## config.mk

```make
export PLATFORM = asap7
export DESIGN_NAME = reg_bank_dump_ctrl_flat
export DESIGN_NICKNAME = d
export VERILOG_FILES = /design/src/rtl/reg_bank_dump_ctrl_if.sv /design/src/rtl/reg_bank_dump_ctrl.sv /design/src/flat_wrapper.sv
export SDC_FILE = /design/constraint.sdc
export NUM_CORES = 1
export LEC_CHECK = 0
export BUFFER_PORTS_ARGS = -buffer_cell BUFx2_ASAP7_75t_R
export CAP_MARGIN = 15
export CORE_MARGIN = 1.5
export CORE_UTILIZATION = 48
export CORNER = TC
export CTS_CLUSTER_DIAMETER = 10
export DETAILED_ROUTE_END_ITERATION = 7
export GPL_ROUTABILITY_DRIVEN = 0
export GPL_TIMING_DRIVEN = 1
export HOLD_SLACK_MARGIN = 10.0
export PLACE_DENSITY = 0.74
export REMOVE_ABC_BUFFERS = 1
export SLEW_MARGIN = 5
export SYNTH_ARGS = -nofsm -noshare
export SYNTH_HDL_FRONTEND = slang
export SYNTH_SLANG_ARGS = --single-unit
export TNS_END_PERCENT = 5
```

## constraint.sdc

```tcl
# times in ps, capacitances in fF
create_clock -name i_clock -period 685 [get_ports i_clock]
set_input_delay 68.5 -clock i_clock [delete_from_list [all_inputs] [get_ports i_clock]]
set_output_delay 68.5 -clock i_clock [all_outputs]
set_load 0.5 [all_outputs]
```

## src/rtl/reg_bank_dump_ctrl_if.sv

```systemverilog
// -----------------------------------------------------------------------------
// reg_bank_dump_ctrl_if
// Groups the two buses owned by the register-bank dump controller:
//   - bank read port A : read_reg (address out), read_data (word back, one
//                        cycle after the address is presented)
//   - byte stream      : tx_data / tx_valid (towards the debug UART TX),
//                        tx_ready (sink accepts the byte this cycle)
// Modports:
//   master : the dump controller (drives address and stream)
//   slave  : the bank / stream sink side
// -----------------------------------------------------------------------------
interface reg_bank_dump_ctrl_if #(
  parameter int NB_DATA = 32,
  parameter int NB_ADDR = 5,
  parameter int NB_BYTE = 8
);

  logic [NB_ADDR-1:0] read_reg;
  logic [NB_DATA-1:0] read_data;
  logic [NB_BYTE-1:0] tx_data;
  logic               tx_valid;
  logic               tx_ready;

  modport master (
    output read_reg,
    input  read_data,
    output tx_data,
    output tx_valid,
    input  tx_ready
  );

  modport slave (
    input  read_reg,
    output read_data,
    input  tx_data,
    input  tx_valid,
    output tx_ready
  );

endinterface

```

## src/rtl/reg_bank_dump_ctrl.sv

```systemverilog
// -----------------------------------------------------------------------------
// reg_bank_dump_ctrl
// Debug-side controller that borrows read port A of the register bank while
// the pipeline is halted, reads every register 0..BANK_DEPTH-1 and serializes
// each word MSB-byte-first onto a valid/ready byte stream.
// While idle, port A is handed straight through to the pipeline's decode
// address so the bank behaves as if this block were not there.
//
// Ports:
//   i_clock          system clock, rising edge
//   i_reset          synchronous, active-high reset
//   i_start          dump request, looked at only while idle
//   i_halted         pipeline halted; a dump starts/continues only while high
//   i_pipe_read_reg  pipeline read-A address (passed through while idle)
//   bus (master)     read_reg / read_data to the bank, tx_data / tx_valid /
//                    tx_ready byte stream
//   o_busy           high in every state except idle
//   o_done           one-cycle pulse after a complete dump
// -----------------------------------------------------------------------------
module reg_bank_dump_ctrl #(
  parameter int NB_DATA    = 32,
  parameter int NB_ADDR    = 5,
  parameter int BANK_DEPTH = 32,
  parameter int NB_BYTE    = 8
) (
  input  logic                   i_clock,
  input  logic                   i_reset,
  input  logic                   i_start,
  input  logic                   i_halted,
  input  logic [NB_ADDR-1:0]     i_pipe_read_reg,
  reg_bank_dump_ctrl_if.master   bus,
  output logic                   o_busy,
  output logic                   o_done
);

  localparam int NUM_BYTES = NB_DATA / NB_BYTE;
  localparam int NB_CNT    = (NUM_BYTES > 1) ? $clog2(NUM_BYTES) : 1;

  localparam logic [NB_CNT-1:0]  LAST_BYTE = NB_CNT'(NUM_BYTES - 1);
  localparam logic [NB_ADDR-1:0] LAST_IDX  = NB_ADDR'(BANK_DEPTH - 1);
  localparam logic [NB_CNT-1:0]  CNT_ONE   = NB_CNT'(1);
  localparam logic [NB_ADDR-1:0] IDX_ONE   = NB_ADDR'(1);

  typedef enum logic [2:0] {
    ST_IDLE    = 3'd0,
    ST_ADDR    = 3'd1,
    ST_CAPTURE = 3'd2,
    ST_SEND    = 3'd3,
    ST_DONE    = 3'd4
  } state_t;

  state_t               state_r;
  state_t               next_state_s;
  logic [NB_ADDR-1:0]   idx_r;
  logic [NB_CNT-1:0]    byte_cnt_r;
  logic [NB_DATA-1:0]   shift_r;
  logic                 tx_valid_r;
  logic                 busy_r;
  logic                 done_r;
  logic                 accept_s;
  logic                 last_byte_s;
  logic                 last_word_s;

  // Next-state logic; a word boundary is the only place a dump may end early.
  always_comb begin
    next_state_s = state_r;
    accept_s     = 1'b0;
    last_byte_s  = (byte_cnt_r == LAST_BYTE);
    last_word_s  = (idx_r == LAST_IDX);
    case (state_r)
      ST_IDLE: begin
        if (i_start && i_halted) begin
          next_state_s = ST_ADDR;
        end else begin
          next_state_s = ST_IDLE;
        end
      end
      ST_ADDR: begin
        next_state_s = ST_CAPTURE;
      end
      ST_CAPTURE: begin
        next_state_s = ST_SEND;
      end
      ST_SEND: begin
        accept_s = bus.tx_ready;
        if (bus.tx_ready && last_byte_s) begin
          if (last_word_s) begin
            next_state_s = ST_DONE;
          end else if (i_halted) begin
            next_state_s = ST_ADDR;
          end else begin
            next_state_s = ST_IDLE;
          end
        end else begin
          next_state_s = ST_SEND;
        end
      end
      ST_DONE: begin
        next_state_s = ST_IDLE;
      end
      default: begin
        next_state_s = ST_IDLE;
      end
    endcase
  end

  // Port-A address mux: pipeline address passes through combinationally in idle.
  always_comb begin
    bus.read_reg = idx_r;
    if (state_r == ST_IDLE) begin
      bus.read_reg = i_pipe_read_reg;
    end else begin
      bus.read_reg = idx_r;
    end
  end

  // State register plus status flags registered from the upcoming state.
  always_ff @(posedge i_clock) begin
    if (i_reset) begin
      state_r    <= ST_IDLE;
      tx_valid_r <= 1'b0;
      busy_r     <= 1'b0;
      done_r     <= 1'b0;
    end else begin
      state_r    <= next_state_s;
      tx_valid_r <= (next_state_s == ST_SEND);
      busy_r     <= (next_state_s != ST_IDLE);
      done_r     <= (next_state_s == ST_DONE);
    end
  end

  // Datapath: register index, byte counter and output shift register.
  always_ff @(posedge i_clock) begin
    if (i_reset) begin
      idx_r      <= {NB_ADDR{1'b0}};
      byte_cnt_r <= {NB_CNT{1'b0}};
      shift_r    <= {NB_DATA{1'b0}};
    end else begin
      case (state_r)
        ST_IDLE: begin
          if (next_state_s == ST_ADDR) begin
            idx_r <= {NB_ADDR{1'b0}};
          end
        end
        ST_CAPTURE: begin
          // Bank data is valid here: the address went out in ADDR.
          shift_r    <= bus.read_data;
          byte_cnt_r <= {NB_CNT{1'b0}};
        end
        ST_SEND: begin
          if (accept_s) begin
            if (!last_byte_s) begin
              shift_r    <= shift_r << NB_BYTE;
              byte_cnt_r <= byte_cnt_r + CNT_ONE;
            end else if (next_state_s == ST_ADDR) begin
              // idx stays at LAST_IDX on the final word, so it never wraps.
              idx_r <= idx_r + IDX_ONE;
            end
          end
        end
        default: begin
        end
      endcase
    end
  end

  // The top byte of the shift register is the byte on offer; it only moves on accept.
  assign bus.tx_data  = shift_r[NB_DATA-1 -: NB_BYTE];
  assign bus.tx_valid = tx_valid_r;
  assign o_busy       = busy_r;
  assign o_done       = done_r;

endmodule

```

## src/flat_wrapper.sv

```systemverilog
// flat-port wrapper written by rule: the top's interface ports become plain ports
module reg_bank_dump_ctrl_flat 
#(
  parameter int NB_DATA    = 32,
  parameter int NB_ADDR    = 5,
  parameter int BANK_DEPTH = 32,
  parameter int NB_BYTE    = 8
)
  (i_clock, i_reset, i_start, i_halted, i_pipe_read_reg, o_busy, o_done, bus_read_reg, bus_read_data, bus_tx_data, bus_tx_valid, bus_tx_ready);
  reg_bank_dump_ctrl_if #(.NB_DATA(NB_DATA), .NB_ADDR(NB_ADDR), .NB_BYTE(NB_BYTE)) bus_i ();
  input  logic i_clock;
  input  logic i_reset;
  input  logic i_start;
  input  logic i_halted;
  input  logic [NB_ADDR-1:0] i_pipe_read_reg;
  output logic o_busy;
  output logic o_done;
  output wire logic [$bits(bus_i.read_reg)-1:0] bus_read_reg;
  input wire logic [$bits(bus_i.read_data)-1:0] bus_read_data;
  output wire logic [$bits(bus_i.tx_data)-1:0] bus_tx_data;
  output wire logic [$bits(bus_i.tx_valid)-1:0] bus_tx_valid;
  input wire logic [$bits(bus_i.tx_ready)-1:0] bus_tx_ready;
  assign bus_read_reg = bus_i.read_reg;
  assign bus_i.read_data = bus_read_data;
  assign bus_tx_data = bus_i.tx_data;
  assign bus_tx_valid = bus_i.tx_valid;
  assign bus_i.tx_ready = bus_tx_ready;
  reg_bank_dump_ctrl #(.NB_DATA(NB_DATA), .NB_ADDR(NB_ADDR), .BANK_DEPTH(BANK_DEPTH), .NB_BYTE(NB_BYTE)) u_core (.i_clock(i_clock), .i_reset(i_reset), .i_start(i_start), .i_halted(i_halted), .i_pipe_read_reg(i_pipe_read_reg), .bus(bus_i), .o_busy(o_busy), .o_done(o_done));
endmodule
```

==> results of run 1 <==
[sequential cells by signal (all words and copies together), names as in the netlist]
| register | flops |
|---|---|
| u_core.o_busy | 1 |
| u_core.byte_cnt_r | 2 |
| u_core.state_r | 2 |
| u_core.shift_r | 32 |
| u_core.o_done | 1 |
| u_core.bus.tx_valid | 1 |
| u_core.idx_r | 5 |
[power groups by stage]
| stage | Sequential [W] | Clock (W) | Combinational (W) |
|---|---|---|---|
| final | 0.0000866 | 0.0000405 | 0.0000301 |
| after global routing | 0.0000870 | 0.0000426 | 0.0000321 |
| after CTS | 0.0000867 | 0.0000407 | 0.0000304 |
| after detailed placement | 0.0000901 | 0 | 0.0000303 |
| after global placement | 0.0000901 | 0 | 0.0000302 |
| after floorplan | 0.0000897 | 0 | 0.0000198 |
[layer usage]
metal  part of all wire (%)  vias to the layer above  global-route usage [%]
M2                       39                     1253                    13.1
M4                      7.7                       43                    1.97
M1                        -                      963                       -
M5                      7.7                        0                    3.35
M3                       46                      119                    11.4
M7                        0                        -                       0
M6                        0                        0                       0
[worst register-to-register path: cells and delay by family, from the launching register on]
kind                   cells  stage delay, ps
buffers and inverters      1              88
AOI/OAI and AO/OA          2              56
and+or+nand+nor            2             141
DFF                        1             104
[placed cells by master, fill, tap and decap left out, drive strengths merged]
cell    netlist  final
AND4          3      3
INV          29     30
NOR2         12     12
OR5           6      6
OR4           2      2
AO32          8      8
NAND2        25     25
AO21          8      8
BUF          27     66
AND3          4      4
OR2           5      5
DFFHQN       44     44
AND2         11     11
OAI21         3      3
OR3           3      3
AO31          1      1
AO211         1      1
OA21          2      2
AOI211       25     25
AOI21         2      2
AND5          1      1
OAI22         2      2
OA211        27     27
[cells by family after synthesis]
family / count (synthesis) / share of synthesized area, %
flip-flops: 44 / 38.2
buffers and inverters: 56 / 10.3
AO/OA/AOI/OAI: 79 / 31.9
AND/OR/NAND/NOR: 72 / 19.6
[final timing paths]
kind | from | to | cells after the start
setup / recovery | u_core.state_r[0]$_SDFF_PP0_ | u_core.shift_r[8]$_SDFFE_PP0P_ | 5
hold / removal | bus_read_data[2] | u_core.shift_r[2]$_SDFFE_PP0P_ | 3
setup reg to reg | u_core.state_r[0]$_SDFF_PP0_ | u_core.shift_r[8]$_SDFFE_PP0P_ | 5
hold reg to reg | u_core.shift_r[9]$_SDFFE_PP0P_ | u_core.shift_r[9]$_SDFFE_PP0P_ | 1
[stage by stage]
step	util (%)	power (W)	hold WS, ps	setup slack, ps
6_report	56.7	0.000157	44.5	284
5_1_grt	56.7	0.000162	42.0	267
4_1_cts	56.7	0.000158	44.3	289
3_5_place_dp	55.6	0.000120	56.8	300
3_3_place_gp	55.6	0.000120	57.1	307
2_1_floorplan	-	0.000109	54.8	290
[area by class of cell]
cell class                      count  area share [%]
Sequential cell                    44            33.6
Clock inverter                      1           0.191
Multi-Input combinational cell    151            45.2
Timing Repair Buffer               59            11.3
Clock buffer                        7            1.68
Inverter                           29            3.40
Tap cell                           60            4.58
==> key figures, run 1 <==
Run status
  • Status: complete, no violations

Drt
  • M4 wire length: 48 µm
  • Routed WL: between 600 and 700 µm
  • TritonRoute pass-1 iters: 2
  • M2 Wirelength: between 200 and 250 µm
  • DRC: 0
  • Avg Vias per Cell: 6.77
  • M3 routed WL: about 290 µm
  • Via Count: 2378
  • Initial DRC Count: 137
  • Post-DR wirelength/cell: ~1.8 µm
  • Final ANT Viol Nets: 0

Power
  • Power Dens Cells: 4120 mW/mm²
  • Switch share: 27.7%
  • VDD IR max: 0.00102 V
  • Clock power frac: roughly 26%
  • Combinational Power Share: 19.2%
  • Sequential power share: 55.1%
  • LEAKAGE: 30.3 nW
  • Internal: 0.000114 W
  • Sw Pwr: 0.0000436 W

Worst setup path
  • Crit path max-delay family: simple AND/OR/NAND/NOR gates
  • R2r setup slk: 284 ps
  • Worst path max stage delay: 115 ps
  • Worst path bufs/invs: 1
  • Critical path launch point type: flop
  • Critical path's slowest cell: OR3x1
  • CP Class: flop to flop
  • Worst path cell trace: OR3x1 -> BUFx3 -> NAND2x1 -> OA211x2 -> AOI211x1
  • CP arrival: 444 ps
  • CP Capture Type: flop
  • CP max FO: 30
  • Critical Path RT: 727 ps

STA
  • Clock Skews: 6.03 ps
  • Setup TNS: 0 ps
  • Final clock period utilization by the worst path: approximately 60%
  • Relative slew slack: a little under a third
  • RSZ-0062 raised after global routing: false
  • Final max-slew violation count: 0
  • Peak Freq: 2490 MHz
  • Final Hold Fails: 0
  • Measured slew at the worst slew-check pin: 218 ps
  • Tmin final: 401 ps
  • Final setup fails: 0

CTS
  • Postcts setup bufs: 0
  • Hold-fix buffers, CTS: 0
  • Post-cts resize count: 0
  • Clock transition at path regs: 43 ps
  • CTS H-tree depth: 2
  • TritonCTS clock tree: built
  • # clock sinks: 44
  • Max clock buf depth: 2
  • Clk Latency, worst-skew pair: 56 ps
  • Clk Tree Root Cell: BUFx2
  • CTS Buf Count: 5

Layout
  • Filler instances: between 300 and 400
  • N_diodes: 0
  • Fin cells: 351
  • Footprint of the multi-input gates: 17.3 µm²
  • Share of layout cells above drive strength 1: around 40%
  • Register area: 12.8 µm²
  • Nets@finish: 332
  • Design area: between 30 and 40 µm²
  • Synth-to-layout area growth: 13.9%

Floorplan
  • Vert. Die Dim: 11.4 µm
  • Die area: 129 µm²
  • Die Span X: 11.4 µm
  • Std cell rows: 30
  • # IOs: 58
  • Starting density of the core: 49.8%
  • Core ar.: 67.4 µm²

Placement
  • Post-DP Area: 37.5 µm²
  • Count of input and output buffers: 57
  • Dpl hpwl: 442 µm
  • Placed Cells: ~340

Logic synthesis
  • Syn_area_per_cell: 0.134 µm²
  • Yosys warning count: 1
  • Synth cell types: 26
  • Area contributors post-synth: DFFHQNx1 38%, AOI211x1 13%, OA211x2 9.4%
  • Number of synthesized register bits: 44
  • Async S/R FF share, synth: 0%
  • Synth Cell Area: 33.5 µm²
  • Register area share after synthesis: 38.2%
  • Top FF cell, synth: DFFHQNx1
  • Syn Inst Count: 251
  • Area leader, netlist: DFFHQNx1
  • Top-area cell type share of the netlist area: 38.2%
  • Post-synth top cells: 44 x DFFHQNx1, 28 x INVx1, 27 x OA211x2
  • Most common cell in the synthesized netlist: DFFHQNx1

GRT
  • Gr ovfl total: 0
  • Vias in the first global route: about 2300
  • All-Layer GR Usage: 6.09%
  • Global-route wire length before repair: 1.02 mm
  • Largest net degree at the start of global routing: 36

Run
  • Max-cap violations: 0

Worst hold path
  • Path type of the worst min-delay path: input pin to flop
Power figures use the tool's default switching activity.
==> run 2, diff against run 1 <==
==> constraint.sdc (replaced) <==
# times in ps, capacitances in fF
create_clock -name i_clock -period 395 [get_ports i_clock]
set_input_delay 39.5 -clock i_clock [delete_from_list [all_inputs] [get_ports i_clock]]
set_output_delay 39.5 -clock i_clock [all_outputs]
set_load 0.5 [all_outputs]
==> run 2 against run 1 <==
Net effect:
- worst hold slack lost 28 ps
- worst setup slack lost 210 ps
- first-iteration DRC count shrank 31%
- clock skew grew 0.14 ps
- via count shrank 0.63%
- largest power group unchanged
==> key figures, run 2 (synthesized netlist as in run 1, its figures left out) <==
Layout
  • Top Registers: u_core.shift_r (32), u_core.idx_r (5)
  • Filler instances: 370 (-0.80%)
  • Commonest non-fill, non-tap cell in the layout: BUFx2
  • Share of layout cells above drive strength 1: 40.1% (+0.62 points)
  • Register area: 12.8 µm² (unchanged)
  • Footprint of the multi-input gates: 17.3 µm² (unchanged)
  • Top reg by flops: u_core.shift_r
  • N_diodes: 0 (unchanged)
  • Synth-to-layout area growth: 16.6%
  • Nets@finish: 335 (+0.90%)
  • Fin cells: 354 (+0.85%)
  • Commonest non-fill, non-tap cells in the layout: 63 x BUFx2, 44 x DFFHQNx1, 28 x INVx1, 27 x OA211x2
  • Max FFs per register: 32 (unchanged)

CTS
  • CTS Buf Count: 5 (unchanged)
  • # clock sinks: 44 (unchanged)
  • Clk Tree Root Cell: BUFx2
  • TritonCTS clock tree: built
  • Clock transition at path regs: 44 ps (+2 ps)
  • Max clock buf depth: 2 (unchanged)
  • Clk Latency, worst-skew pair: 56 ps (about the same)
  • CTS H-tree depth: 2 (unchanged)

GRT
  • All-Layer GR Usage: 5.89% (-0.20 points)
  • GRT M2 Usage: 12.9% (-0.24 points)
  • Vias in the first global route: 2255 (-3.4%)
  • Gr ovfl total: 0 (unchanged)
  • GR Layer Usage M4: 1.97% (unchanged)
  • Gr busiest metal: M2
  • M3 Track Usage GR: 11.0% (-0.46 points)
  • Global-route wire length before repair: 980 µm (-4.0%)
  • Largest net degree at the start of global routing: 58 (+61%)

Placement
  • Count of input and output buffers: 57 (unchanged)
  • Placed Cells: 345 (+0.58%)
  • Dpl hpwl: 450 µm (+1.9%)

Drt
  • Initial DRC Count: 95 (-31%)
  • Avg Vias per Cell: 6.68 (-1.5%)
  • Final ANT Viol Nets: 0 (unchanged)
  • Via Count: 2363 (-0.63%)
  • Post-DR wirelength/cell: 1.73 µm (-2.4%)
  • DRC: 0 (unchanged)
  • TritonRoute pass-1 iters: 3 (+1)
  • Routed WL: 612 µm (-1.6%)

Run
  • Max-cap violations: 0 (unchanged)

STA
  • Setup TNS: 0 ps (unchanged)
  • RSZ-0062 raised after global routing: false
  • Peak Freq: 3070 MHz
  • Final clock period utilization by the worst path: between 80% and 90%
  • Relative slew slack: 45.6% (+14 points)
  • Tmin final: 326 ps
  • Clock Skews: 6.17 ps (+0.140 ps)
  • Measured slew at the worst slew-check pin: 174 ps (-43.9 ps)
  • Final Hold Fails: 0 (unchanged)
  • Final setup fails: 0 (unchanged)
  • Final max-slew violation count: 0 (unchanged)

Worst setup path
  • CP Capture Type: output pin
  • Critical path's slowest cell: DFFHQNx1
  • CP arrival: 286 ps (-157 ps)
  • Worst reg2reg path depth: 5 (unchanged)
  • Critical Path RT: 356 ps (-372 ps)
  • Worst path cell trace: BUFx3 -> AND3x1 -> NOR2x1 -> AO21x1 -> BUFx2
  • Critical path launch point type: flop
  • Worst path bufs/invs: 2 (+1)
  • CP max FO: 15 (-50%)
  • Crit path max-delay family: simple AND/OR/NAND/NOR gates
  • Worst path max stage delay: 65 ps (-50 ps)
  • CP Class: flop to output pin
  • Stages on worst setup path: 5 (unchanged)

Floorplan
  • Core ar.: 67.4 µm² (unchanged)
  • Starting density of the core: 49.8% (unchanged)
  • Std cell rows: 30 (unchanged)
  • # IOs: 58 (unchanged)
  • Vert. Die Dim: 11.4 µm (unchanged)
  • Die area: 129 µm² (unchanged)
  • Die Span X: 11.4 µm (unchanged)

Power
  • LEAKAGE: 31.9 nW (+5.4%)
  • Sw Pwr: 0.0000796 W (+83%)
  • VDD IR max: 0.00247 V (+140%)
  • Switch share: 25.3% (-2.4 points)
  • Sequential power share: 47.4% (-7.7 points)
  • Power Dens Cells: 8050 mW/mm² (+95%)
  • Combinational Power Share: 17.1% (-2.1 points)
  • Internal: 0.000235 W (+110%)
  • Clock power frac: 35.5% (+9.7 points)

Worst hold path
  • Path type of the worst min-delay path: input pin to flop
  • Hold Crit Depth: 3 (unchanged)

Run status
  • Status: complete, no violations
-- run 2: changes by cell type in the layout (fill, tap and decap cells not counted) --
cell,before,now
BUFx10,1,0
INVx5,0,1
BUFx24,0,2
BUFx6f,0,1
INVx3,2,1
BUFx3,2,3
-- run 2: what timing repair did --
action,CTS,global route
gates resized for setup,0,0
endpoints found under the hold margin,0,5
hold buffers,0,1
setup buffers,0,0
-- run 2: metrics by stage --
step | hold WS [ps] | instance area (µm²) | power, W | worst slack, ps | utilization, %
2_1_floorplan | 34.2 | 31.4 | 0.000190 | 0.153 | -
3_3_place_gp | 57.1 | 37.7 | 0.000209 | 101 | 56.0
3_5_place_dp | 57.0 | 37.7 | 0.000209 | 99.5 | 56.0
4_1_cts | 10.4 | 39.1 | 0.000316 | 67.2 | 58.0
5_1_grt | 12.9 | 39.1 | 0.000324 | 53.6 | 58.1
6_report | 16.4 | 39.1 | 0.000315 | 69.1 | 58.1
-- run 2: power by group through the flow --
stage          clock network, W  logic (W)  registers [W]
2_1_floorplan                 0  0.0000343       0.000155
3_3_place_gp                  0  0.0000538       0.000155
3_5_place_dp                  0  0.0000539       0.000155
4_1_cts                0.000113  0.0000542       0.000149
5_1_grt                0.000117  0.0000570       0.000150
6_report               0.000112  0.0000538       0.000149
-- run 2: metal layers --
| metal | wire length, µm | vias up | share of wire, % |
|---|---|---|---|
| M2 | 229 | 1228 | 37 |
| M7 | 0 | - | 0 |
| M5 | 48 | 0 | 7.8 |
| M6 | 0 | 0 | 0 |
| M4 | 53 | 40 | 8.7 |
| M3 | 281 | 126 | 46 |
| M1 | - | 969 | - |
-- run 2: worst paths after layout --
check                                         end                       startpoint  slack (ps)
setup / recovery                  bus_read_reg[3]     u_core.state_r[0]$_SDFF_PP0_          69
hold reg to reg   u_core.shift_r[22]$_SDFFE_PP0P_  u_core.shift_r[22]$_SDFFE_PP0P_          56
setup reg to reg  u_core.shift_r[19]$_SDFFE_PP0P_     u_core.state_r[1]$_SDFF_PP0_          89
hold / removal     u_core.shift_r[2]$_SDFFE_PP0P_                 bus_read_data[2]          16
-- run 2: tightest hold or removal path, delay by kind of cell --
kind | cells | cell delay (ps)
compound gates | 1 | 22
simple gates | 1 | 18
buf+inv | 1 | 15
-- run 2: area by class of cell --
| type | count | area share, % |
|---|---|---|
| sequential | 44 | 32.8 |
| tap | 60 | 4.47 |
| clock buffer | 7 | 3.17 |
| inverter | 29 | 3.32 |
| multi-input combinational | 151 | 44.2 |
| timing repair buffer | 62 | 11.8 |
| clock inverter | 1 | 0.261 |
==> run 3, diff against run 2 <==
==> constraint.sdc (replaced) <==
# times in ps, capacitances in fF
create_clock -name i_clock -period 300 [get_ports i_clock]
set_input_delay 30 -clock i_clock [delete_from_list [all_inputs] [get_ports i_clock]]
set_output_delay 30 -clock i_clock [all_outputs]
set_load 0.5 [all_outputs]
==> run 3 against run 2 <==
Net effect:
- clock-buffer cell count unchanged
- first-iteration DRC count up 7.4%
- total power up 14%
- sequential share of layout area down 0.71 points
- cell count up 4.8%
- combinational power up 41%
- flip-flop and latch count unchanged
- non-clock buffer count up 17
==> key figures, run 3 (synthesized netlist as in run 1, its figures left out) <==
Floorplan
  • Core ar.: 67.4 µm² (unchanged)
  • # IOs: 58 (unchanged)
  • Std cell rows: 30 (unchanged)
  • Die area: 129 µm² (unchanged)
  • Die Span X: 11.4 µm (unchanged)
  • Vert. Die Dim: 11.4 µm (unchanged)
  • Starting density of the core: 49.8% (unchanged)

Worst setup path
  • Crit path max-delay family: flip-flops
  • CP max FO: 15 (unchanged)
  • Critical Path RT: 270 ps (-85 ps)
  • Worst path cell trace: BUFx3 -> AND3x4 -> NOR2x1 -> AO21x1 -> BUFx2
  • Critical path launch point type: flop
  • CP Class: flop to output pin
  • CP arrival: 250 ps (-36 ps)
  • Worst path max stage delay: 62 ps (-4 ps)
  • Worst path bufs/invs: 2 (unchanged)
  • Critical path's slowest cell: DFFHQNx1
  • CP Capture Type: output pin
  • R2r setup slk: 25 ps (-63 ps)

GRT
  • All-Layer GR Usage: 6.24% (+0.35 points)
  • Gr ovfl total: 0 (unchanged)
  • Largest net degree at the start of global routing: 39 (-33%)
  • Global-route wire length before repair: 1.04 mm (+6.2%)
  • Vias in the first global route: 2434 (+7.9%)

Drt
  • M4 wire length: 44 µm (-17%)
  • M2 Wirelength: 252 µm (+10%)
  • M3 routed WL: 285 µm (+1.4%)
  • Via Count: 2425 (+2.6%)
  • Routed WL: 635 µm (+3.8%)
  • Avg Vias per Cell: 6.54 (-2.1%)
  • Post-DR wirelength/cell: 1.71 µm (-1.0%)
  • TritonRoute pass-1 iters: 2 (-1)
  • Initial DRC Count: 102 (+7.4%)
  • Final ANT Viol Nets: 0 (unchanged)
  • DRC: 0 (unchanged)

Power
  • Power Dens Cells: 8980 mW/mm² (+12%)
  • VDD IR max: 0.00222 V (-10%)
  • LEAKAGE: 33.1 nW (+3.7%)

Layout
  • Commonest non-fill, non-tap cell in the layout: BUFx2
  • Nets@finish: 352 (+5.1%)
  • Max FFs per register: 32 (unchanged)
  • N_diodes: 0 (unchanged)
  • Top reg by flops: u_core.shift_r
  • Share of layout cells above drive strength 1: 43.7% (+3.6 points)
  • Synth-to-layout area growth: 19.2%
  • Utilization after layout: 59.4% (+1.3 points)
  • Top Registers: u_core.shift_r (32), u_core.idx_r (5)
  • Commonest non-fill, non-tap cells in the layout: 72 x BUFx2, 44 x DFFHQNx1, 28 x INVx1, 27 x OA211x2

CTS
  • Max clock buf depth: 2 (unchanged)
  • # clock sinks: 44 (unchanged)
  • Clock transition at path regs: 41 ps (-3 ps)
  • CTS H-tree depth: 2 (unchanged)
  • Clk Latency, worst-skew pair: 55 ps (about the same)
  • TritonCTS clock tree: built
  • Clk Tree Root Cell: BUFx2
  • CTS Buf Count: 5 (unchanged)
  • Postcts setup bufs: 0 (unchanged)

STA
  • Setup TNS: 0 ps (unchanged)
  • RSZ-0062 raised after global routing: false
  • Measured slew at the worst slew-check pin: 145 ps (-28.6 ps)
  • Peak Freq: 3570 MHz
  • Final max-slew violation count: 0 (unchanged)
  • Worst setup margin: 19.9 ps (-49.2 ps)
  • Tmin final: 280 ps
  • Final Hold Fails: 0 (unchanged)
  • Relative slew slack: 54.6% (+9.0 points)
  • Final hold slack: 12.2 ps (-4.25 ps)
  • Clock Skews: 4.95 ps (-1.22 ps)
  • Final clock period utilization by the worst path: between 90% and 100%
  • Final setup fails: 0 (unchanged)

Placement
  • Count of input and output buffers: 57 (unchanged)
  • Dpl hpwl: 468 µm (+4.0%)
  • Pre-CTS setup slack: 36.4 ps (-63.1 ps)

Worst hold path
  • Path type of the worst min-delay path: input pin to flop

Run status
  • Status: complete, no violations

Run
  • Max-cap violations: 0 (unchanged)
[run 3: path summary, 6_finish.rpt]
| kind | startpoint | end | depth (start not counted) |
|---|---|---|---|
| setup / recovery | u_core.state_r[0]$_SDFF_PP0_ | bus_read_reg[3] | 5 |
| setup reg to reg | u_core.state_r[1]$_SDFF_PP0_ | u_core.shift_r[18]$_SDFFE_PP0P_ | 5 |
| hold reg to reg | u_core.shift_r[22]$_SDFFE_PP0P_ | u_core.shift_r[22]$_SDFFE_PP0P_ | 1 |
| hold / removal | bus_read_data[19] | u_core.shift_r[19]$_SDFFE_PP0P_ | 4 |
[run 3: what timing repair did]
item                                   CTS  global route
setup endpoints to repair                5             5
cloned                                   0             0
hold buffers                            10             0
endpoints found under the hold margin   15             0
gates resized for setup                  1             1
[run 3: cell type report]
cell class	count	area [µm²]
repair buffers	79	6.05
flip-flops and latches	44	12.8
inverters	29	1.30
clock inverters	1	0.0729
multi-input cells	151	17.4
well taps	60	1.75
clock buffers	7	0.598
fillers	373	27.4
[run 3: worst min-delay path, cell delays in order]
cell	delay [ps]
BUFx2	16
NAND2x1	10
OA211x2	23
AOI211x1	9
[run 3: stage by stage]
step           area [µm²]  instances  power (W)
2_1_floorplan        31.4        224   0.000250
3_3_place_gp         38.5        353   0.000277
3_5_place_dp         38.5        353   0.000278
4_1_cts              39.9        371   0.000360
5_1_grt              40.0        371   0.000370
6_report             40.0        371   0.000359
[run 3: report_power, final]
part           internal [W]   total, W  leakage, nW  switching [W]
clock network     0.0000305  0.0000868        0.691      0.0000563
logic             0.0000386  0.0000758         22.7      0.0000371
registers          0.000190   0.000196         9.78     0.00000683
[run 3: layer usage]
metal / share of wire (%) / vias to the layer above / GRT usage (%)
M7: 0 / - / 0
M6: 0 / 0 / 0
M5: 8.2 / 0 / 3.58
M4: 6.9 / 42 / 1.78
M3: 45 / 115 / 11.7
M2: 40 / 1265 / 13.6
M1: - / 1003 / -
